This design was run with a modified .lib file in place of the original IHP SG13G2 PDK's. Gate delays, capacitances and power were changed (see the excerpt below), so these are not the results of the original IHP SG13G2. The PDK's .lef, .gds and wire RC files are unchanged.

### src/rtl/ddr_rx_deser.sv
// ddr_rx_deser
// Receive side of the ODDR loopback path. The rise/fall bit pair captured each
// clk by the input DDR stage is treated as one serial stream (rise bit first).
// The receiver hunts for SYNC_WORD at either bit phase, locks, deserialises
// FRAME_LEN words per frame and buffers them in a first-word-fall-through FIFO.
//
// Ports:
//   clk, rst        system clock, asynchronous active-high reset
//   enable          receiver run; low forces IDLE and ignores the input
//   ddr_rise        earlier bit of the pair (captured on the rising edge)
//   ddr_fall        later bit of the pair (captured on the falling edge)
//   data_out        FIFO head word; holds its last value while data_valid=0
//   data_valid      data_out holds a word
//   data_ready      consumer accepts; pop on data_valid & data_ready
//   locked          frame alignment held
//   sync_ok         one-cycle pulse per matching sync word while locked
//   overflow        sticky: a word was dropped because the FIFO was full
//
// Optional feature macro: DDR_RX_ERR_CNT_EN
//   adds sync_err_cnt (16 bit) and lock_loss_cnt (8 bit) saturating counters,
//   both cleared when the receiver leaves IDLE.

module ddr_rx_deser #(
  parameter int                WORD_W     = 8,
  parameter logic [WORD_W-1:0] SYNC_WORD  = 8'hA5,
  parameter int                FRAME_LEN  = 4,
  parameter int                MAX_MISS   = 3,
  parameter int                FIFO_DEPTH = 8
) (
  input  logic              clk,
  input  logic              rst,
  input  logic              enable,
  input  logic              ddr_rise,
  input  logic              ddr_fall,
  output logic [WORD_W-1:0] data_out,
  output logic              data_valid,
  input  logic              data_ready,
  output logic              locked,
  output logic              sync_ok,
  output logic              overflow
`ifdef DDR_RX_ERR_CNT_EN
  ,
  output logic [15:0]       sync_err_cnt,
  output logic [7:0]        lock_loss_cnt
`endif
);

  localparam int HALF  = WORD_W / 2;
  localparam int CYC_W = $clog2(HALF);
  localparam int PTR_W = $clog2(FIFO_DEPTH);
  localparam logic [CYC_W-1:0] CYC_LAST  = CYC_W'(HALF - 1);
  localparam logic [7:0]       WORD_LAST = 8'(FRAME_LEN - 1);
  localparam logic [3:0]       MISS_LAST = 4'(MAX_MISS - 1);
  localparam logic [PTR_W-1:0] MEM_FULL  = PTR_W'(FIFO_DEPTH - 1);

  typedef enum logic [1:0] {IDLE, HUNT, DATA, CHECK} state_t;

  state_t            state, state_nx;
  logic [WORD_W:0]   sr;
  logic              phase;
  logic [CYC_W-1:0]  cyc_cnt;
  logic [7:0]        word_cnt;
  logic [3:0]        miss_cnt;

  logic              p0_hit, p1_hit, in_frame, word_done;
  logic [WORD_W-1:0] word;
  logic              lock_now, push, sync_hit, miss_event, lose_lock, leave_idle;

  // The FIFO head lives in data_out; mem holds the entries queued behind it,
  // so at most FIFO_DEPTH-1 mem slots are ever occupied.
  logic [WORD_W-1:0] mem [FIFO_DEPTH];
  logic [PTR_W-1:0]  rd_ptr, wr_ptr, mem_cnt;
  logic              pop, full, accept, mem_empty, mem_rd, mem_wr;

  assign p0_hit     = (sr[WORD_W-1:0] == SYNC_WORD);
  assign p1_hit     = (sr[WORD_W:1] == SYNC_WORD);
  assign word       = phase ? sr[WORD_W:1] : sr[WORD_W-1:0];
  assign in_frame   = (state == DATA) || (state == CHECK);
  assign word_done  = in_frame && (cyc_cnt == CYC_LAST);
  assign leave_idle = (state == IDLE) && enable;

  // State register
  always_ff @(posedge clk or posedge rst) begin
    if (rst) state <= IDLE;
    else     state <= state_nx;
  end

  // Next state and per-cycle control strobes; P0 wins when both windows match
  always_comb begin
    state_nx   = state;
    lock_now   = 1'b0;
    push       = 1'b0;
    sync_hit   = 1'b0;
    miss_event = 1'b0;
    lose_lock  = 1'b0;
    if (!enable) begin
      state_nx = IDLE;
    end else begin
      case (state)
        IDLE: state_nx = HUNT;
        HUNT: begin
          if (p0_hit || p1_hit) begin
            lock_now = 1'b1;
            state_nx = DATA;
          end
        end
        DATA: begin
          if (word_done) begin
            push = 1'b1;
            if (word_cnt == WORD_LAST) state_nx = CHECK;
          end
        end
        CHECK: begin
          if (word_done) begin
            if (word == SYNC_WORD) begin
              sync_hit = 1'b1;
              state_nx = DATA;
            end else begin
              miss_event = 1'b1;
              if (miss_cnt == MISS_LAST) begin
                lose_lock = 1'b1;
                state_nx  = HUNT;
              end else begin
                state_nx = DATA;
              end
            end
          end
        end
        default: state_nx = IDLE;
      endcase
    end
  end

  // Shift register, word/frame counters and lock status. Dropping enable
  // clears the shift register, which throws away any partial word.
  always_ff @(posedge clk or posedge rst) begin
    if (rst) begin
      sr       <= '0;
      phase    <= 1'b0;
      cyc_cnt  <= '0;
      word_cnt <= '0;
      miss_cnt <= '0;
      locked   <= 1'b0;
      sync_ok  <= 1'b0;
    end else begin
      sync_ok <= sync_hit;
      if (!enable) begin
        sr     <= '0;
        locked <= 1'b0;
      end else begin
        sr <= {sr[WORD_W-2:0], ddr_rise, ddr_fall};
        if (lock_now) begin
          phase    <= ~p0_hit;
          locked   <= 1'b1;
          cyc_cnt  <= '0;
          word_cnt <= '0;
          miss_cnt <= '0;
        end else if (in_frame) begin
          cyc_cnt <= word_done ? '0 : cyc_cnt + 1'b1;
          if (push) word_cnt <= (state_nx == CHECK) ? '0 : word_cnt + 1'b1;
          if (sync_hit)        miss_cnt <= '0;
          else if (miss_event) miss_cnt <= miss_cnt + 1'b1;
          if (lose_lock) locked <= 1'b0;
        end
      end
    end
  end

  // A push goes straight into the head register only when nothing is queued
  // ahead of it; otherwise it is appended to mem.
  assign pop       = data_valid && data_ready;
  assign full      = data_valid && (mem_cnt == MEM_FULL);
  assign accept    = push && (!full || pop);
  assign mem_empty = (mem_cnt == '0);
  assign mem_rd    = pop && !mem_empty;
  assign mem_wr    = accept && data_valid && !(pop && mem_empty);

  // FIFO storage behind the head
  always_ff @(posedge clk) begin
    if (mem_wr) mem[wr_ptr] <= word;
  end

  // FIFO head, pointers and sticky overflow
  always_ff @(posedge clk or posedge rst) begin
    if (rst) begin
      data_out   <= '0;
      data_valid <= 1'b0;
      rd_ptr     <= '0;
      wr_ptr     <= '0;
      mem_cnt    <= '0;
      overflow   <= 1'b0;
    end else begin
      if (mem_rd) begin
        data_out <= mem[rd_ptr];
        rd_ptr   <= rd_ptr + 1'b1;
      end else if (accept && !mem_wr) begin
        data_out   <= word;
        data_valid <= 1'b1;
      end else if (pop) begin
        data_valid <= 1'b0;
      end
      if (mem_wr) wr_ptr <= wr_ptr + 1'b1;
      case ({mem_wr, mem_rd})
        2'b10:   mem_cnt <= mem_cnt + 1'b1;
        2'b01:   mem_cnt <= mem_cnt - 1'b1;
        default: mem_cnt <= mem_cnt;
      endcase
      if (leave_idle)          overflow <= 1'b0;
      else if (push && !accept) overflow <= 1'b1;
    end
  end

`ifdef DDR_RX_ERR_CNT_EN
  // Saturating error statistics, restarted each time the receiver is enabled
  always_ff @(posedge clk or posedge rst) begin
    if (rst) begin
      sync_err_cnt  <= '0;
      lock_loss_cnt <= '0;
    end else if (leave_idle) begin
      sync_err_cnt  <= '0;
      lock_loss_cnt <= '0;
    end else begin
      if (miss_event && (sync_err_cnt != 16'hFFFF)) sync_err_cnt  <= sync_err_cnt + 1'b1;
      if (lose_lock && (lock_loss_cnt != 8'hFF))    lock_loss_cnt <= lock_loss_cnt + 1'b1;
    end
  end
`endif

endmodule

### config.mk
export PLATFORM = ihp-sg13g2
export DESIGN_NAME = ddr_rx_deser
export DESIGN_NICKNAME = d
export VERILOG_FILES = /design/src/rtl/ddr_rx_deser.sv
export SDC_FILE = /design/constraint.sdc
export NUM_CORES = 1
export LEC_CHECK = 0
export ABC_AREA = 1
export BUFFER_PORTS_ARGS = -buffer_cell sg13g2_buf_2
export CORE_MARGIN = 20
export CORE_UTILIZATION = 45
export CTS_CLUSTER_SIZE = 8
export DETAILED_ROUTE_END_ITERATION = 8
export GPL_ROUTABILITY_DRIVEN = 0
export LIB_FILES = /design/modified/sg13g2_stdcell_typ_1p20V_25C.lib
export PLACE_DENSITY = 0.74
export SYNTH_ARGS = -nofsm -noshare
export SYNTH_HDL_FRONTEND = slang
export SYNTH_SLANG_ARGS = --single-unit
### constraint.sdc
create_clock -name clk -period 1.4 [get_ports clk]
set_input_delay 0.28 -clock clk [delete_from_list [all_inputs] [get_ports clk]]
set_output_delay 0.28 -clock clk [all_outputs]
set_load 0.005 [all_outputs]
### ihp-sg13g2_excerpts/config.mk
# Excerpt of ihp-sg13g2/config.mk
# A value set with ?= is a default, which the design's own settings replace.
export DONT_USE_CELLS += \
sg13g2_lgcp_1 \
sg13g2_sighold \
sg13g2_slgcp_1 \
sg13g2_dfrbp_2
export IO_PLACER_V ?= Metal2
export IO_PLACER_H ?= Metal3
export MIN_ROUTING_LAYER    ?= Metal2
export MAX_ROUTING_LAYER    ?= Metal5
### ihp-sg13g2_excerpts/tech.lef
# Excerpt of ihp-sg13g2/lef/sg13g2_tech.lef
LAYER Metal1
  TYPE ROUTING ;
  DIRECTION HORIZONTAL ;
  PITCH 0.42 ;
  WIDTH 0.16 ;
END Metal1
LAYER Metal2
  TYPE ROUTING ;
  DIRECTION VERTICAL ;
  PITCH 0.48 ;
  WIDTH 0.20 ;
END Metal2
LAYER Metal3
  TYPE ROUTING ;
  DIRECTION HORIZONTAL ;
  PITCH 0.42 ;
  WIDTH 0.20 ;
END Metal3
LAYER Metal4
  TYPE ROUTING ;
  DIRECTION VERTICAL ;
  PITCH 0.48 ;
  WIDTH 0.20 ;
END Metal4
LAYER Metal5
  TYPE ROUTING ;
  DIRECTION HORIZONTAL ;
  PITCH 0.42 ;
  WIDTH 0.20 ;
END Metal5
# Excerpt of ihp-sg13g2/lef/sg13g2_stdcell.lef
SITE CoreSite
  CLASS CORE ;
  SIZE 0.48 BY 3.78 ;
END CoreSite
### ihp-sg13g2_excerpts/setRC.tcl
# Excerpt of ihp-sg13g2/setRC.tcl
# Resistance in kohm and capacitance in pF, per um of wire. Final timing uses extracted values instead.
set_layer_rc -layer Metal2 -resistance 2.53519E-03 -capacitance 1.69121E-04
set_layer_rc -layer Metal3 -resistance 1.54329E-03 -capacitance 1.82832E-04
set_layer_rc -layer Metal4 -resistance 6.31424E-04 -capacitance 1.66454E-04
set_layer_rc -layer Metal5 -resistance 6.84051E-04 -capacitance 8.57431E-05
set_wire_rc -signal -resistance 2.07259E-03 -capacitance 1.73072E-04
set_wire_rc -clock -resistance 2.48603E-03 -capacitance 1.44812E-04
### ihp-sg13g2_excerpts/modified/cells.lib
/* Modified .lib (not the original IHP SG13G2 values) */
/* Excerpt of the modified library that the flow read. It holds, for a selection of cell families,
   the type with the most instances after synthesis of the first run. Some cells of the worst setup
   path after synthesis of the first run are included. Delay tables are given for some arcs of that
   path, cut to the rows and columns near its slews and loads. Of an arc's conditions, only those
   that set its delay on the path are kept. The other tables are samples, cut to their first index
   points. Everything else is left out. */
/* /design/modified/sg13g2_stdcell_typ_1p20V_25C.lib (modified) */
library (sg13g2_stdcell_typ_1p20V_25C) {
  delay_model : table_lookup;
  capacitive_load_unit (1,pf);
  leakage_power_unit : "1pW";
  time_unit : "1ns";
  voltage_unit : "1V";
  input_threshold_pct_fall : 50;
  input_threshold_pct_rise : 50;
  nom_voltage : 1.2;
  output_threshold_pct_fall : 50;
  output_threshold_pct_rise : 50;
  slew_lower_threshold_pct_fall : 20;
  slew_lower_threshold_pct_rise : 20;
  slew_upper_threshold_pct_fall : 80;
  slew_upper_threshold_pct_rise : 80;
  power_lut_template (POWER_7x7ds1) {
    variable_1 : input_transition_time;
    variable_2 : total_output_net_capacitance;
  }
  lu_table_template (TIMING_DELAY_7x7ds1) {
    variable_1 : input_net_transition;
    variable_2 : total_output_net_capacitance;
  }
  power_lut_template (passive_POWER_7x1ds1) {
    variable_1 : input_transition_time;
  }
  cell (sg13g2_a21oi_1) {
    area : 9.072;
    cell_leakage_power : 147.675;
    pin (Y) {
      direction : "output";
      function : "!((A1*A2)+B1)";
      max_capacitance : 0.3;
      timing () {
        related_pin : "A1";
        timing_sense : negative_unate;
        timing_type : combinational;
        cell_rise (TIMING_DELAY_7x7ds1) {
          index_1 ("0.0186, 0.0966, 0.174");
          index_2 ("0.001, 0.0234, 0.039");
          values ( \
            "0.0370591, 0.141175, 0.212301", \
            "0.0573918, 0.166818, 0.238279", \
            "0.0685219, 0.188377, 0.260747" \
          );
        }
      }
    }
    pin (A1) {
      direction : "input";
      capacitance : 0.00331531;
    }
    pin (A2) {
      direction : "input";
      capacitance : 0.00335444;
    }
    pin (B1) {
      direction : "input";
      capacitance : 0.00316612;
    }
  }
  cell (sg13g2_buf_1) {
    area : 7.2576;
    cell_leakage_power : 118.039;
    pin (X) {
      direction : "output";
      function : "A";
      max_capacitance : 0.3;
    }
    pin (A) {
      direction : "input";
      capacitance : 0.00192388;
    }
  }
  cell (sg13g2_buf_16) {
    area : 45.36;
    pin (X) {
      direction : "output";
      function : "A";
      max_capacitance : 4.8;
      timing () {
        related_pin : "A";
        timing_sense : positive_unate;
        timing_type : combinational;
        cell_rise (TIMING_DELAY_7x7ds1) {
          index_1 ("0.0186, 0.0966");
          index_2 ("0.001, 0.3744");
          values ( \
            "0.0285445, 0.0662704", \
            "0.0477411, 0.0860758" \
          );
        }
      }
    }
    pin (A) {
      direction : "input";
      capacitance : 0.0144924;
    }
  }
  cell (sg13g2_buf_8) {
    area : 23.5872;
    pin (X) {
      direction : "output";
      function : "A";
      max_capacitance : 2.4;
      timing () {
        related_pin : "A";
        timing_sense : positive_unate;
        timing_type : combinational;
        cell_fall (TIMING_DELAY_7x7ds1) {
          index_1 ("0.0186, 0.0966");
          index_2 ("0.001, 0.1872, 0.312");
          values ( \
            "0.0321508, 0.0655778, 0.083794", \
            "0.051101, 0.085145, 0.103392" \
          );
        }
      }
    }
    pin (A) {
      direction : "input";
      capacitance : 0.00728091;
    }
  }
  cell (sg13g2_dfrbpq_1) {
    area : 48.9888;
    cell_leakage_power : 311.415;
    pin (Q) {
      direction : "output";
      function : "IQ";
      max_capacitance : 0.3;
      timing () {
        related_pin : "CLK";
        timing_sense : non_unate;
        timing_type : rising_edge;
        cell_rise (TIMING_DELAY_7x7ds1) {
          index_1 ("0.0186, 0.0966");
          index_2 ("0.001, 0.0234, 0.039");
          values ( \
            "0.114108, 0.161736, 0.193357", \
            "0.141535, 0.189582, 0.221288" \
          );
        }
      }
    }
    pin (CLK) {
      direction : "input";
      capacitance : 0.0026312;
      internal_power () {
        rise_power (passive_POWER_7x1ds1) {
          index_1 ("0.0186, 0.0966, 0.174");
          values ( \
            "0.00972118, 0.00938124, 0.00940447" \
          );
        }
      }
    }
    pin (D) {
      direction : "input";
      capacitance : 0.00134864;
    }
    pin (RESET_B) {
      direction : "input";
      capacitance : 0.00483233;
    }
    ff (IQ,IQN) {
      clear : "RESET_B'";
      clocked_on : "CLK";
      next_state : "D";
    }
  }
  cell (sg13g2_inv_1) {
    area : 5.4432;
    cell_leakage_power : 43.4722;
    pin (Y) {
      direction : "output";
      function : "!(A)";
      max_capacitance : 0.3;
      timing () {
        related_pin : "A";
        timing_sense : negative_unate;
        timing_type : combinational;
        cell_rise (TIMING_DELAY_7x7ds1) {
          index_1 ("0.0186, 0.0966, 0.174");
          index_2 ("0.001, 0.0234, 0.039");
          values ( \
            "0.0172743, 0.0713134, 0.107635", \
            "0.0334601, 0.106998, 0.144767", \
            "0.0415458, 0.135265, 0.177439" \
          );
        }
      }
    }
    pin (A) {
      direction : "input";
      capacitance : 0.00306817;
    }
  }
  cell (sg13g2_nand2_1) {
    area : 7.2576;
    cell_leakage_power : 69.0588;
    pin (Y) {
      direction : "output";
      function : "!(A*B)";
      max_capacitance : 0.3;
      internal_power () {
        related_pin : "B";
        rise_power (POWER_7x7ds1) {
          index_1 ("0.0186, 0.0966, 0.174");
          index_2 ("0.001, 0.0234");
          values ( \
            "0.00130434, 0.001403", \
            "0.00120234, 0.00131197", \
            "0.00128013, 0.00127074" \
          );
        }
      }
    }
    pin (A) {
      direction : "input";
      capacitance : 0.00259734;
    }
    pin (B) {
      direction : "input";
      capacitance : 0.00268031;
    }
  }
  cell (sg13g2_nand2_2) {
    area : 10.8864;
    pin (Y) {
      direction : "output";
      function : "!(A*B)";
      max_capacitance : 0.6;
      timing () {
        related_pin : "B";
        timing_sense : negative_unate;
        timing_type : combinational;
        cell_fall (TIMING_DELAY_7x7ds1) {
          index_1 ("0.0186, 0.0966");
          index_2 ("0.001, 0.0468");
          values ( \
            "0.0251548, 0.0998887", \
            "0.0430166, 0.127615" \
          );
        }
      }
    }
    pin (A) {
      direction : "input";
      capacitance : 0.00503246;
    }
    pin (B) {
      direction : "input";
      capacitance : 0.00514182;
    }
  }
  cell (sg13g2_nor2_2) {
    area : 10.8864;
    pin (Y) {
      direction : "output";
      function : "!(A+B)";
      max_capacitance : 0.3;
      timing () {
        related_pin : "A";
        timing_sense : negative_unate;
        timing_type : combinational;
        cell_rise (TIMING_DELAY_7x7ds1) {
          index_1 ("0.0186, 0.0966, 0.174");
          index_2 ("0.001, 0.0234");
          values ( \
            "0.0303338, 0.0817763", \
            "0.0483006, 0.105411", \
            "0.0574346, 0.123762" \
          );
        }
      }
    }
    pin (A) {
      direction : "input";
      capacitance : 0.00632562;
    }
    pin (B) {
      direction : "input";
      capacitance : 0.00610871;
    }
  }
  cell (sg13g2_nor2b_1) {
    area : 9.072;
    cell_leakage_power : 166.73;
    pin (Y) {
      direction : "output";
      function : "!(A+!B_N)";
      max_capacitance : 0.3;
    }
    pin (A) {
      direction : "input";
      capacitance : 0.00318659;
    }
    pin (B_N) {
      direction : "input";
      capacitance : 0.00246986;
    }
  }
  cell (sg13g2_o21ai_1) {
    area : 9.072;
    cell_leakage_power : 81.0496;
    pin (Y) {
      direction : "output";
      function : "!((A1+A2)*B1)";
      max_capacitance : 0.3;
      timing () {
        related_pin : "B1";
        timing_sense : negative_unate;
        timing_type : combinational;
        when : "(!A1 * A2)";
        cell_fall (TIMING_DELAY_7x7ds1) {
          index_1 ("0.0186, 0.0966");
          index_2 ("0.001, 0.0234, 0.039");
          values ( \
            "0.0167929, 0.0689816, 0.104327", \
            "0.0282253, 0.0906978, 0.126575" \
          );
        }
      }
      internal_power () {
        related_pin : "B1";
        rise_power (POWER_7x7ds1) {
          index_1 ("0.0186, 0.0966, 0.174");
          index_2 ("0.001, 0.0234");
          values ( \
            "0.00122556, 0.00159721", \
            "0.00111457, 0.0014264", \
            "0.00122187, 0.00132172" \
          );
        }
      }
    }
    pin (A1) {
      direction : "input";
      capacitance : 0.00279839;
    }
    pin (A2) {
      direction : "input";
      capacitance : 0.0027727;
    }
    pin (B1) {
      direction : "input";
      capacitance : 0.00266399;
    }
  }
  cell (sg13g2_tiehi) {
    area : 7.2576;
    cell_leakage_power : 34.8397;
    pin (L_HI) {
      direction : "output";
      function : "1";
    }
  }
  cell (sg13g2_xnor2_1) {
    area : 14.5152;
    cell_leakage_power : 210.348;
    pin (Y) {
      direction : "output";
      function : "!(A^B)";
      max_capacitance : 0.3;
      timing () {
        related_pin : "A";
        timing_sense : non_unate;
        timing_type : combinational;
        cell_rise (TIMING_DELAY_7x7ds1) {
          index_1 ("0.0186, 0.0966");
          index_2 ("0.001, 0.0234");
          values ( \
            "0.0505884, 0.173366", \
            "0.0762022, 0.203282" \
          );
        }
      }
    }
    pin (A) {
      direction : "input";
      capacitance : 0.00680237;
    }
    pin (B) {
      direction : "input";
      capacitance : 0.00615686;
    }
  }
}
# results with the modified .lib
* Word level (Yosys, flattened, before mapping)
Memory sizes are Yosys's and may differ from the RTL's.
Cells that the tools add are included.
** Word-level totals
- Register bits after elaboration :: 47
- Bits in writable memories :: 64
- Input port bits :: 6
- Output and inout port bits :: 12
- Word-level logic and storage cells :: 126
- Memories :: 1
** Memories
- mem :: depth 8, bits a word 8, read ports 1, clocked after Yosys merged registers in 0, write ports 1, line 71 : logic [WORD_W-1:0] mem [FIFO_DEPTH];
** Cells by class
- Add/sub/neg operators :: 7
- Eq/ne operators :: 15
- Mux-type cells :: 53
- Bitwise gates (word level) :: 2
- Reductions and logical operators :: 34
** Operators by type and width (count)
- 8-bit two-way mux :: 7
- 1-bit two-way mux :: 29
- 8-bit equality test (second input constant) :: 3
- 2-bit two-way mux :: 10
- 4-bit two-way mux :: 4
- 2-bit nonzero test :: 6
- 1-bit logical AND :: 11
- 2-bit equality test (second input constant) :: 5
- 3-bit by 1-bit adder with 3-bit output (second input constant) :: 3
- 9-bit two-way mux :: 1
- 8-bit by 1-bit adder with 8-bit output (second input constant) :: 1
- 8-bit by 2-bit equality test with 1-bit output (second input constant) :: 1
- 2-bit case mux with 4 select lines :: 1
- 2-bit AND reduction :: 4
- 3-bit by 1-bit != test with 1-bit output (second input constant) :: 2
- 3-bit case mux with 2 select lines :: 1
- 3-bit AND reduction :: 2
- 1-bit zero test :: 5
- 4-bit by 1-bit adder with 4-bit output (second input constant) :: 1
- 2-bit by 1-bit equality test with 1-bit output (second input constant) :: 2
- 4-bit by 2-bit equality test with 1-bit output (second input constant) :: 1
- 3-bit equality test (second input constant) :: 1
- 3-bit zero test :: 1
- 1-bit logical OR :: 3
- 5 further kinds :: 6

* Logic depth before layout (Yosys ltp)
Gate-level depths: netlist of the first run.
- Depth in word-level cells :: 13
- Depth in mapped cells :: 14

* Worst setup path before layout of the first run
No wires, ideal clock.
- Path type :: input to register
- From :: input enable
- To :: memory mem[1][6]
- Arrival :: 833 ps
- Data required time :: 1314 ps
- Slack :: 481 ps
- Cell stages on the path :: 13
- Cell sequence :: buf_16 > nand2_2 > nor2_2 > nand2_2 > buf_8 > nor2_2 > nand2_2 > nor2_2 > nand3_1 > buf_4 > buf_8 > nand2_1 > o21ai_1
** Between the ends
- Longest elaborated chain between the ends :: 6
** RTL lines
- from (decl) :: line 32 : input logic enable,
- 1-bit two-way mux :: line 96 : if (!enable) begin
- 1-bit logical AND :: line 173 : assign accept = push && (!full || pop);
- 1-bit logical AND (2 in series) :: line 176 : assign mem_wr = accept && data_valid && !(pop && mem_empty);
- 1-bit two-way mux :: line 180 : if (mem_wr) mem[wr_ptr] <= word;
- 1-bit two-way mux (not written as such) :: line 180
- to (decl) :: line 71
Every way passes these cells.

* Final worst setup path of the first run
- From :: input enable
- To :: memory mem[1][4]
Same word-level chain as after synthesis.

* Cells and area after synthesis of the first run, for the excerpt's cell types
** Instances and area
- nand2_1 :: count 135, total area 979.8 um2
- o21ai_1 :: count 127, total area 1152.1 um2
- dfrbpq_1 :: count 111, total area 5437.8 um2
- inv_1 :: count 93, total area 506.2 um2
- nor2b_1 :: count 27, total area 244.9 um2
- a21oi_1 :: count 15, total area 136.1 um2
- buf_1 :: count 13, total area 94.3 um2
- xnor2_1 :: count 8, total area 116.1 um2
- nand2_2 :: count 8, total area 87.1 um2
- nor2_2 :: count 5, total area 54.4 um2
- buf_8 :: count 3, total area 70.8 um2
- buf_16 :: count 1, total area 45.4 um2
- tiehi :: count 1, total area 7.3 um2
- types not in the excerpt (14) :: count 110, total area 1057.8 um2
- total :: count 657, total area 9990.1 um2

* Slew, load and delay along the worst setup path after synthesis of the first run
No wires, ideal clock.
** Launch
- Path type :: input to register
- Arrival at the input port :: 0.2800 ns
** Arcs
- buf_16 :: timing arc A -> X, edge in and out rise -> rise, slew at the input 0.0000 ns, fanout 8, load capacitance 0.0244 pF, cell delay 0.0263 ns, arrival at the output 0.3063 ns
- nand2_2 :: timing arc B -> Y, edge in and out rise -> fall, slew at the input 0.0098 ns, fanout 2, load capacitance 0.0092 pF, cell delay 0.0364 ns, arrival at the output 0.3427 ns
- nor2_2 :: timing arc B -> Y, edge in and out fall -> rise, slew at the input 0.0349 ns, fanout 2, load capacitance 0.0084 pF, cell delay 0.0452 ns, arrival at the output 0.3879 ns
- nand2_2 :: timing arc A -> Y, edge in and out rise -> fall, slew at the input 0.0422 ns, fanout 1, load capacitance 0.0072 pF, cell delay 0.0364 ns, arrival at the output 0.4243 ns
- buf_8 :: timing arc A -> X, edge in and out fall -> fall, slew at the input 0.0285 ns, fanout 10, load capacitance 0.0312 pF, cell delay 0.0400 ns, arrival at the output 0.4642 ns
- nor2_2 :: timing arc A -> Y, edge in and out fall -> rise, slew at the input 0.0140 ns, fanout 3, load capacitance 0.0139 pF, cell delay 0.0588 ns, arrival at the output 0.5230 ns
- nand2_2 :: timing arc A -> Y, edge in and out rise -> fall, slew at the input 0.0592 ns, fanout 5, load capacitance 0.0241 pF, cell delay 0.0711 ns, arrival at the output 0.5942 ns
- nor2_2 :: timing arc B -> Y, edge in and out fall -> rise, slew at the input 0.0653 ns, fanout 4, load capacitance 0.0136 pF, cell delay 0.0665 ns, arrival at the output 0.6607 ns
- nand3_1 :: timing arc A -> Y, edge in and out rise -> fall, slew at the input 0.0616 ns, fanout 1, load capacitance 0.0030 pF, cell delay 0.0531 ns, arrival at the output 0.7138 ns
- buf_4 :: timing arc A -> X, edge in and out fall -> fall, slew at the input 0.0429 ns, fanout 7, load capacitance 0.0225 pF, cell delay 0.0454 ns, arrival at the output 0.7592 ns
- buf_8 :: timing arc A -> X, edge in and out fall -> fall, slew at the input 0.0167 ns, fanout 10, load capacitance 0.0261 pF, cell delay 0.0362 ns, arrival at the output 0.7954 ns
- nand2_1 :: timing arc A -> Y, edge in and out fall -> rise, slew at the input 0.0129 ns, fanout 1, load capacitance 0.0027 pF, cell delay 0.0195 ns, arrival at the output 0.8149 ns
- o21ai_1 :: timing arc B1 -> Y, edge in and out rise -> fall, slew at the input 0.0186 ns, fanout 1, load capacitance 0.0014 pF, cell delay 0.0176 ns, arrival at the output 0.8326 ns
** End of the path
- Arrival :: 0.8326 ns
- Data required time :: 1.3140 ns
- Slack :: 0.4814 ns

# results with the modified .lib
==> results of run 1 <==
==> cells by family (layout without fill, tap and decap cells) <==
kind of cell,after synthesis,after routing
AOI/OAI and AO/OA,143,143
xor gates and xnor gates,10,10
buffers and inverters,127,183
DFF,111,111
other,1,64
and+or+nand+nor,265,265
==> worst max path at each step <==
stage | from | endpoint | cells past startpoint
2_1_floorplan | rst | cyc_cnt[0] | 1
3_3_place_gp | enable | mem[5][5] | 11
3_5_place_dp | enable | mem[5][4] | 11
4_1_cts | enable | mem[5][4] | 11
5_1_grt | enable | mem[5][6] | 11
6_report | enable | mem[1][4] | 11
==> flip-flops by register name, indices dropped and copies added (netlist names) <==
signal	count
mem	64
sr	9
phase	1
mem_cnt	3
locked	1
word_cnt	8
data_valid	1
state	2
miss_cnt	4
data_out	8
overflow	1
sync_ok	1
cyc_cnt	2
rd_ptr	3
wr_ptr	3
==> area by class of cell <==
type	instances	share of cell area
inverters	96	0.0468
tie cells	64	0.0409
flip-flops and latches	111	0.479
clock inverters	1	0.000479
repair buffers	69	0.0468
multi-input cells	418	0.320
clock buffers	17	0.0660
==> per-layer routing <==
metal	track usage	wire (um)	vias to the layer above	share of wire
Metal5	0	0	-	0
Metal4	0	428	2	0.025
Metal3	0.0981	7060	98	0.42
Metal2	0.168	9380	2018	0.56
Metal1	-	-	2366	-
==> power by group through the flow <==
stage / logic (mW) / clock network [mW] / registers (mW)
finish: 1.20 / 1.96 / 4.15
global route: 1.37 / 2.09 / 4.17
CTS: 1.20 / 1.99 / 4.15
detailed placement: 1.18 / 0 / 4.17
global placement: 1.15 / 0 / 4.16
floorplan: 0.821 / 0 / 4.13
==> Yosys cell counts (3+ instances only) <==
cell type | n | area share
nand2_1 | 135 | 0.098
o21ai_1 | 127 | 0.12
dfrbpq_1 | 111 | 0.54
inv_1 | 93 | 0.051
nor2b_1 | 27 | 0.025
nor2_1 | 26 | 0.019
nor4_1 | 16 | 0.017
a21oi_1 | 15 | 0.014
nand3_1 | 15 | 0.014
nor3_1 | 14 | 0.013
buf_1 | 13 | 0.0094
nand2b_1 | 11 | 0.010
buf_4 | 8 | 0.012
nand2_2 | 8 | 0.0087
xnor2_1 | 8 | 0.012
buf_2 | 6 | 0.0054
nand4_1 | 6 | 0.0065
nor2_2 | 5 | 0.0054
buf_8 | 3 | 0.0071
==> worst min-delay path, delay by kind of cell, from the launching register on <==
| kind | cells | cell delay, ns |
|---|---|---|
| DFF | 1 | 0.12 |
| buffers and inverters | 1 | 0.02 |
| and+or+nand+nor | 1 | 0.02 |
==> impl_results.md, run 1 <==
* Routed WL at 16,900 um
* Post-Layout Cell Count at 776
* # fillers at 1,195
* Largest family of logic cells by synthesized area: simple AND/OR/NAND/NOR gates
* Max_cap viols at 0
* Reg area at 5440 sq um
* Hpwl dp at 13,100 um
* Final Max Slew Viols at 0
* Post-Syn Instances at 657
* Largest stage delay on the critical path at 0.18 ns
* PortBufs at 17
* Power density over the cells at 644 nW/um^2
* Congestion Overflow GR at 0
* Syn_area_per_cell at 15.2 sq um
* Maximum buffer depth of the clock tree at 2
* Drt pass-1 iters at 5
* Minimum clock period at 1.02 ns
* Vias/cell at 5.78
* Max-fanout violation count at 1
* Initial core utilization at 0.467
* Critical path launch point type: input port
* Final setup fails at 0
* CP Capture Type: flop
* CTS Buf Count at 17
* Ys Warns at 1
* Post-CTS sizing at 0
* Nets@finish at 783
* Register-to-Register Path Depth at 10
* Failing checks: max-fanout violations
* RR Startpoint: state[1]
* Crit path DAT at 1.06 ns
* Crit-path cells: buf_2 -> nand2_2 -> nor2_2 -> nand2_2 -> nor2_2 -> nand2_2 -> nor2_2 -> nand3_1 -> buf_1 -> nand2_1 -> o21ai_1
* Critical path's top delay family: simple AND/OR/NAND/NOR gates
* Cell area after layout at 11,400 sq um
* Tightest Hold Check Type: reg2reg
* Pint at 5.57 mW
* Least-Margin Pin Slew at 0.216 ns
* ANT nets after route at 0
* Fmax at 982 MHz
* Layout cell share with drive strength beyond 1 at 0.0657
* Most frequent cells in the layout: 135 x nand2_1, 127 x o21ai_1, 111 x dfrbpq_1, 94 x inv_1, 64 x tiehi
* Rel. slew slack at 0.914
* Psw at 1.74 mW
* Worst-skew pair later-pin latency at 0.13 ns
* First-pass GRT wire length at 27,100 um
* Drt first-iter violations at 235
* Placed cell count at 758
* Num ports at 18
* ANT cells at 0
* Hold path endpoint: sr[2]
* Tot GR Track Use at 0.0644
* Post-synth top flop: dfrbpq_1
* Hold Startpoint: sr[0]
* Yosys cell types at 27
* CTS tree: built
* Synth Register Bits at 111
* Simple-gate share of the synthesized area at 0.219
* Die area at 35,700 sq um
* Final period utilization at 0.728
* Sequential share of power at 0.568
* Total Power at 7.31 mW
* Antenna violations before repair at 0
* Xor/xnor share of the synthesized area at 0.0145
* Via Count at 4,484
* Min Hold Slack at 0.191 ns
* Slowest stage cell, crit path: nand3_1
* Fin. Hold Viols at 0
* Root Driver: buf_8
* Pre-CTS setup slack at 0.259 ns
* Clock Skews at 0.00401 ns
* Unrepaired setup endpoints after global routing: no
* Power share of the combinational group at 0.164
* Worst IR Drop VDD at 13,100 uV
* Largest net degree at the start of global routing at 17
* Area after DPL at 10,600 sq um
* Postcts setup bufs at 0
* # Taps at 0
* Clock-pin slew on the worst setup and hold paths at 0.01 ns
* Synthesis-to-layout area growth at 13.6%
* Worst Setup Path Type: in2reg
* Sinks on Clock Net at 111
* Multiplexer share of the synthesized area at 0
* Reg2reg setup slack at 0.41 ns
* Die span in x at 189 um
* Final WS setup at 0.381 ns
* CP Max Fanout at 7
* CP Buf/Inv Count at 2
* Hold buffers post-CTS at 0
* Die H at 189 um
* LEAKAGE at 437 nW
* Critical Path RT at 1.44 ns
* Synth Cell Area at 9990 sq um
* Sequential share of the synthesized area at 0.544
* Post-detailed-route DRC marker count at 0
* H-Tree Level Count at 4
* Most common cell after layout, fill and taps aside: nand2_1
* Rows at 38
* Post-layout utilization of the core at 0.531
* Avg WL per Cell at 21.7 um
* Hold Path Stages at 2
* FF-to-FF End: mem[1][4]
* CORE AREA at 21,400 sq um
* Complex-gate fraction of the synthesized area at 0.130
* Clk pwr share at 0.268
* Vias in the first global route at 4,340
* TNS Setup at 0 ns
* Area of the multi-input gates at 3630 sq um
* Status: finished, violations left
* Fraction of power spent switching nets at 0.238
Note: power is estimated with default switching activity, not from simulation.
==> run 2, diff against run 1 <==
ABC_AREA = 0   (was 1)
PLACE_DENSITY = 0.77   (was 0.74)
clock period = 0.85 ns   (was 1.4 ns; I/O delays follow)
# results with the modified .lib
==> run 2 against run 1 <==
The run still ends with max-fanout violations unresolved; clock power up 65%; final cell count is 24% lower; die area decreased by 0.29%; flip-flop and latch count unchanged; clock-buffer cell count did not move; routed wire length shrank 5.7%; setup slack got worse by 0.35 ns; via count shrank 18%; utilization rose by 0.68 points; critical endpoint is now mem[7][6].
==> impl_results.md, run 2 <==
* Status: finished, violations left
* Failing checks: max-fanout violations
* Minimum clock period at 0.816 ns
* Sequential share of the synthesized area at 0.546 (+0.00200)
* Ranking of synthesized cells by area: dfrbpq_1 55%, mux2_1 15%, mux4_1 6.1%
* Final setup fails at 0 (unchanged)
* Critical Path RT at 0.90 ns (-0.54 ns)
* Nets@finish at 599 (-23%)
* Routed WL at 15,900 um (-5.7%)
* Top cells by count, synth: 111 x dfrbpq_1, 85 x mux2_1, 34 x buf_1
* Worst Setup Path Type: reg2reg
* Num ports at 18 (unchanged)
* Vias/cell at 6.19 (+7.1%)
* Rows at 38 (unchanged)
* ANT nets after route at 0 (unchanged)
* Critical path launch point type: flop
* Pre-CTS setup slack at -0.0392 ns (-0.298 ns)
* Area share of the largest cell type after synthesis at 0.546 (+0.00200)
* Fin. Hold Viols at 0 (unchanged)
* Crit path DAT at 0.86 ns (-0.20 ns)
* CORE AREA at 21,300 sq um (-0.32%)
* Complex-gate fraction of the synthesized area at 0.0554 (-0.0750)
* Largest family of logic cells by synthesized area: multiplexers
* Post-detailed-route DRC marker count at 0 (unchanged)
* Worst IR Drop VDD at 26,200 uV (+100%)
* Antenna violations before repair at 0 (unchanged)
* Min Hold Slack at 0.153 ns (-0.0384 ns)
* Yosys cell types at 33 (+22%)
* Fmax at 1220 MHz
* Die area at 35,600 sq um (-0.29%)
* Rel. slew slack at 0.950 (+0.0358)
* Most frequent cell after synthesis: dfrbpq_1
* Most area-hungry cell type in the Yosys netlist: dfrbpq_1
* Biggest register: mem
* Largest regs: mem: 64 flops, sr: 9 flops
* ANT cells at 0 (unchanged)
* DR WL Metal4 at 422 um (-1.4%)
* Final Max Slew Viols at 0 (unchanged)
* LEAKAGE at 439 nW (+0.46%)
* Avg WL per Cell at 26.9 um (+24%)
* Largest net degree at the start of global routing at 17 (unchanged)
* Clock-pin slew on the worst setup and hold paths at 0.01 ns (about the same)
* Synthesis-to-layout area growth at 15.1%
* Post-Syn Instances at 468 (-29%)
* Simple-gate share of the synthesized area at 0.114 (-0.105)
* Hold buffers post-CTS at 0 (unchanged)
* CTS Buf Count at 17 (unchanged)
* Final WS setup at 0.0335 ns (-0.348 ns)
* # Taps at 0 (unchanged)
* Clock Skews at 0.0106 ns (+0.00658 ns)
* Final period utilization at 0.961
* Post-synth top flop: dfrbpq_1
* Multiplexer share of the synthesized area at 0.216 (+0.216)
* Total Power at 9.63 mW (+32%)
* CP Max Fanout at 8 (+1)
* TNS Setup at 0 ns (unchanged)
* Via Count at 3,663 (-18%)
* Tot GR Track Use at 0.0611 (-0.00332)
* Max reg flops at 64 (unchanged)
* Maximum buffer depth of the clock tree at 2 (unchanged)
* Worst-skew pair later-pin latency at 0.13 ns (about the same)
* Ys Warns at 1 (unchanged)
* CP Capture Type: flop
* Hpwl dp at 11,900 um (-9.2%)
* Max-fanout violation count at 1 (unchanged)
* Layout cell share with drive strength beyond 1 at 0.0997 (+0.0339)
* Synth Cell Area at 9950 sq um (-0.36%)
* Drt first-iter violations at 230 (-2.1%)
* Most frequent cells in the layout: 107 x dfrbpq_1, 85 x mux2_1, 64 x tiehi, 59 x buf_1, 30 x buf_2
* Tightest Hold Check Type: in2reg
* Congestion Overflow GR at 0 (unchanged)
* DR WL Metal3 at 6890 um (-2.5%)
* Syn_area_per_cell at 21.3 sq um (+40%)
* Initial core utilization at 0.467 (about the same)
* Xor/xnor share of the synthesized area at 0.0117 (-0.00286)
* Vias in the first global route at 3,755 (-13%)
* Least-Margin Pin Slew at 0.127 ns (-0.0897 ns)
* Die H at 189 um (-0.14%)
* Drt pass-1 iters at 4 (-1)
* PortBufs at 17 (unchanged)
* Die span in x at 189 um (-0.14%)
* Power density over the cells at 840 nW/um^2 (+31%)
* Area after DPL at 10,600 sq um (+0.17%)
* Root Driver: buf_8
* First-pass GRT wire length at 25,100 um (-7.1%)
* Sinks on Clock Net at 111 (unchanged)
* Cell area after layout at 11,500 sq um (+0.96%)
* Synth Register Bits at 111 (unchanged)
* H-Tree Level Count at 4 (unchanged)
* Most common cell after layout, fill and taps aside: dfrbpq_1
* CTS tree: built
* Metal2 WL at 8580 um (-8.5%)
* Max_cap viols at 0 (unchanged)
## run 2: cell count changes after synthesis, sizes merged, moves of 12 or more
cell / previous run / this run
buf: 31 / 48
o21ai: 127 / 20
inv: 96 / 19
and2: 0 / 12
mux2: 0 / 85
nor2: 31 / 19
mux4: 0 / 16
nor2b: 27 / 10
nand2: 143 / 17
## run 2: power breakdown
part | internal, mW | switching [mW]
clock network | 1.91 | 1.32
logic | 0.0308 | 0.118
registers | 6.24 | 0.0120
## run 2: final timing paths
path                             from     endpoint  slack [ns]  depth (start not counted)
max                        cyc_cnt[0]    mem[7][6]        0.03                          9
min                          ddr_fall        sr[0]        0.15                          2
max reg2reg                cyc_cnt[0]    mem[7][6]        0.03                          9
min reg2reg                    locked       locked        0.20                          2
max in group asynchronous         rst  word_cnt[5]        0.45                          4
min in group asynchronous         rst  miss_cnt[1]        0.21                          2
## run 2: cells by family (layout without fill, tap and decap cells)
group / after synthesis / after routing
other: 1 / 64
xor gates and xnor gates: 8 / 8
AOI/OAI and AO/OA: 57 / 57
and+or+nand+nor: 123 / 123
buffers and inverters: 67 / 128
muxes: 101 / 101
DFF: 111 / 111
## run 2: cell type report
type / count / area [sq um]
fillers: 1110 / 9840
flip-flops and latches: 111 / 5450
multi-input cells: 289 / 3960
clock buffers: 17 / 749
repair buffers: 91 / 729
tie cells: 64 / 464
inverters: 19 / 107
clock inverters: 1 / 5.44
## run 2: stage by stage
step | instances | utilization
2_1_floorplan | 531 | -
3_3_place_gp | 565 | 0.498
3_5_place_dp | 565 | 0.498
4_1_cts | 583 | 0.534
5_1_grt | 592 | 0.538
6_report | 592 | 0.538
## run 2: what timing repair did
| action | CTS | global route |
|---|---|---|
| setup buffers | 0 | 9 |
| pin swaps | 1 | 3 |
| endpoints found under the setup margin | 9 | 60 |
| cloned | 0 | 0 |
| hold endpoints to repair | 0 | 0 |
| resized for setup | 2 | 6 |
## run 2: critical path, cell delays in order, from the launching register on
cell and delay [ns]:
dfrbpq_1 0.13, nand4_1 0.08, buf_1 0.04, nand2b_2 0.08
nor3_2 0.06, buf_4 0.06, nand4_1 0.11, buf_4 0.07
buf_1 0.04, mux2_1 0.09
## run 2: per-layer routing
layer	track usage	share of wire	vias to the layer above
Metal1	-	-	1935
Metal4	0	0.027	4
Metal5	0	0.0015	-
Metal2	0.157	0.54	1626
Metal3	0.0943	0.43	98
==> run 3, diff against run 2 <==
PLACE_DENSITY = 0.74   (was 0.77)
clock period = 0.8 ns   (was 0.85 ns; I/O delays follow)
# results with the modified .lib
==> run 3 against run 2 <==
The flow still finishes with violations (max-fanout violations); combinational power rose by 13%; cell area increased by 3.8%; first-iteration DRC count stayed put; critical path type unchanged.
==> impl_results.md, run 3 (synthesis gave the netlist of run 2 again) <==
* Status: finished, violations left
* Failing checks: max-fanout violations
* Total Power at 10.3 mW (+6.6%)
* Power density over the cells at 863 nW/um^2 (+2.7%)
* Critical Path RT at 0.84 ns (-0.06 ns)
* Die span in x at 189 um (unchanged)
* ANT cells at 0 (unchanged)
* Sinks on Clock Net at 111 (unchanged)
* Reg area at 5440 sq um (about the same)
* # fillers at 1,069 (-3.7%)
* Initial core utilization at 0.467 (unchanged)
* Num ports at 18 (unchanged)
* Critical path launch point type: flop
* TNS Setup at 0 ns (unchanged)
* ANT nets after route at 0 (unchanged)
* Largest net degree at the start of global routing at 17 (unchanged)
* Final Max Slew Viols at 0 (unchanged)
* Tot GR Track Use at 0.0637 (+0.00259)
* Antenna violations before repair at 0 (unchanged)
* Final WS setup at 0.00375 ns (-0.0298 ns)
* PortBufs at 17 (unchanged)
* Worst-skew pair later-pin latency at 0.13 ns (about the same)
* Hpwl dp at 12,300 um (+3.3%)
* Min Hold Slack at 0.134 ns (-0.0190 ns)
* Minimum clock period at 0.796 ns (-0.0202 ns)
* Biggest register: mem
* Root Driver: buf_8
* Fin. Hold Viols at 0 (unchanged)
* Unrepaired setup endpoints after global routing: yes
* Drt first-iter violations at 230 (unchanged)
* Most common cell after layout, fill and taps aside: dfrbpq_1
* CP Max Fanout at 8 (unchanged)
* Via Count at 3,825 (+4.4%)
* Largest regs: mem: 64 flops, sr: 9 flops
* Worst IR Drop VDD at 36,700 uV (+40%)
* H-Tree Level Count at 4 (unchanged)
* First-pass GRT wire length at 26,200 um (+4.3%)
* Die area at 35,600 sq um (unchanged)
* CTS Buf Count at 17 (unchanged)
* Die H at 189 um (unchanged)
* Routed WL at 16,800 um (+5.7%)
* Clock-pin slew on the worst setup and hold paths at 0.01 ns (about the same)
* Synthesis-to-layout area growth at 19.5%
* Nets@finish at 626 (+4.5%)
* Congestion Overflow GR at 0 (unchanged)
* Pre-CTS setup slack at -0.0634 ns (-0.0241 ns)
* Rows at 38 (unchanged)
* CTS tree: built
* CP Capture Type: flop
* Final period utilization at 0.995 (+0.0347)
* Max_cap viols at 0 (unchanged)
* LEAKAGE at 436 nW (-0.86%)
* Final setup fails at 0 (unchanged)
* Max-fanout violation count at 1 (unchanged)
* # Taps at 0 (unchanged)
* Drt pass-1 iters at 4 (unchanged)
* Least-Margin Pin Slew at 0.124 ns (-0.00266 ns)
* Tightest Hold Check Type: in2reg
* Worst Setup Path Type: reg2reg
* Max reg flops at 64 (unchanged)
* Crit path DAT at 0.84 ns (-0.02 ns)
* Most frequent cells in the layout: 108 x dfrbpq_1, 85 x mux2_1, 64 x tiehi, 61 x buf_1, 41 x buf_2
* Rel. slew slack at 0.951 (+0.00106)
* Area of the multi-input gates at 4010 sq um (+1.1%)
* Layout cell share with drive strength beyond 1 at 0.152 (+0.0522)
* Fmax at 1260 MHz (+2.5%)
* Post-detailed-route DRC marker count at 0 (unchanged)
* CORE AREA at 21,300 sq um (unchanged)
* Vias in the first global route at 3,917 (+4.3%)
* Vias/cell at 6.18 (-0.13%)
* Maximum buffer depth of the clock tree at 2 (unchanged)
* Avg WL per Cell at 27.2 um (+1.1%)
* Clock Skews at 0.0109 ns (+0.000323 ns)
[run 3: cell types whose count changed in the layout (fill, tap and decap cells not counted), sizes merged]
| cell | delta |
|---|---|
| buf | +27 |
[run 3: layout make-up]
| class | count | share of cell area |
|---|---|---|
| flip-flops and latches | 111 | 0.458 |
| multi-input cells | 289 | 0.337 |
| repair buffers | 118 | 0.0941 |
| clock buffers | 17 | 0.0630 |
| tie cells | 64 | 0.0390 |
| inverters | 19 | 0.00900 |
| clock inverters | 1 | 0.000458 |
[run 3: metrics by stage]
| stage | cell area, sq um | util | instances |
|---|---|---|---|
| after floorplan | 10400 | - | 531 |
| after global placement | 10800 | 0.505 | 583 |
| after detailed placement | 10800 | 0.505 | 583 |
| after CTS | 11600 | 0.543 | 606 |
| after global routing | 11900 | 0.558 | 619 |
| final | 11900 | 0.558 | 619 |
[run 3: worst max-delay path, cell delays in order (launching register included)]
cell      delay, ns
dfrbpq_2       0.13
nand4_1        0.10
nand2b_2       0.10
nor3_2         0.05
buf_4          0.06
buf_2          0.04
buf_8          0.03
nand2_2        0.04
buf_2          0.06
mux2_1         0.09
[run 3: path summary, 6_finish.rpt]
path / start / end / slack [ns] / depth (start not counted)
hold / removal: ddr_fall / sr[0] / 0.13 / 2
setup reg to reg: cyc_cnt[1] / mem[1][7] / 0.004 / 9
setup / recovery: cyc_cnt[1] / mem[1][7] / 0.004 / 9
hold reg to reg: locked / locked / 0.20 / 2
max in group asynchronous: rst / data_out[6] / 0.39 / 4
min in group asynchronous: rst / cyc_cnt[1] / 0.21 / 2
[run 3: what timing repair did]
action,CTS,global route
hold buffers,0,0
pin swaps,1,8
endpoints found under the setup margin,43,83
cloned,0,0
gates resized for setup,3,49
setup buffers,5,18
[run 3: power by group]
part	switching [mW]	total, mW	internal [mW]
registers	0.0101	6.64	6.63
logic	0.131	0.169	0.0378
clock network	1.43	3.46	2.03
total	1.57	10.3	8.69
[run 3: per-layer routing]
layer   track usage  vias to the layer above  wire [um]
Metal1            -                     1978          -
Metal2        0.164                     1754       9080
Metal3       0.0985                       93       7140
Metal4            0                        0        602
Metal5            0                        -          0
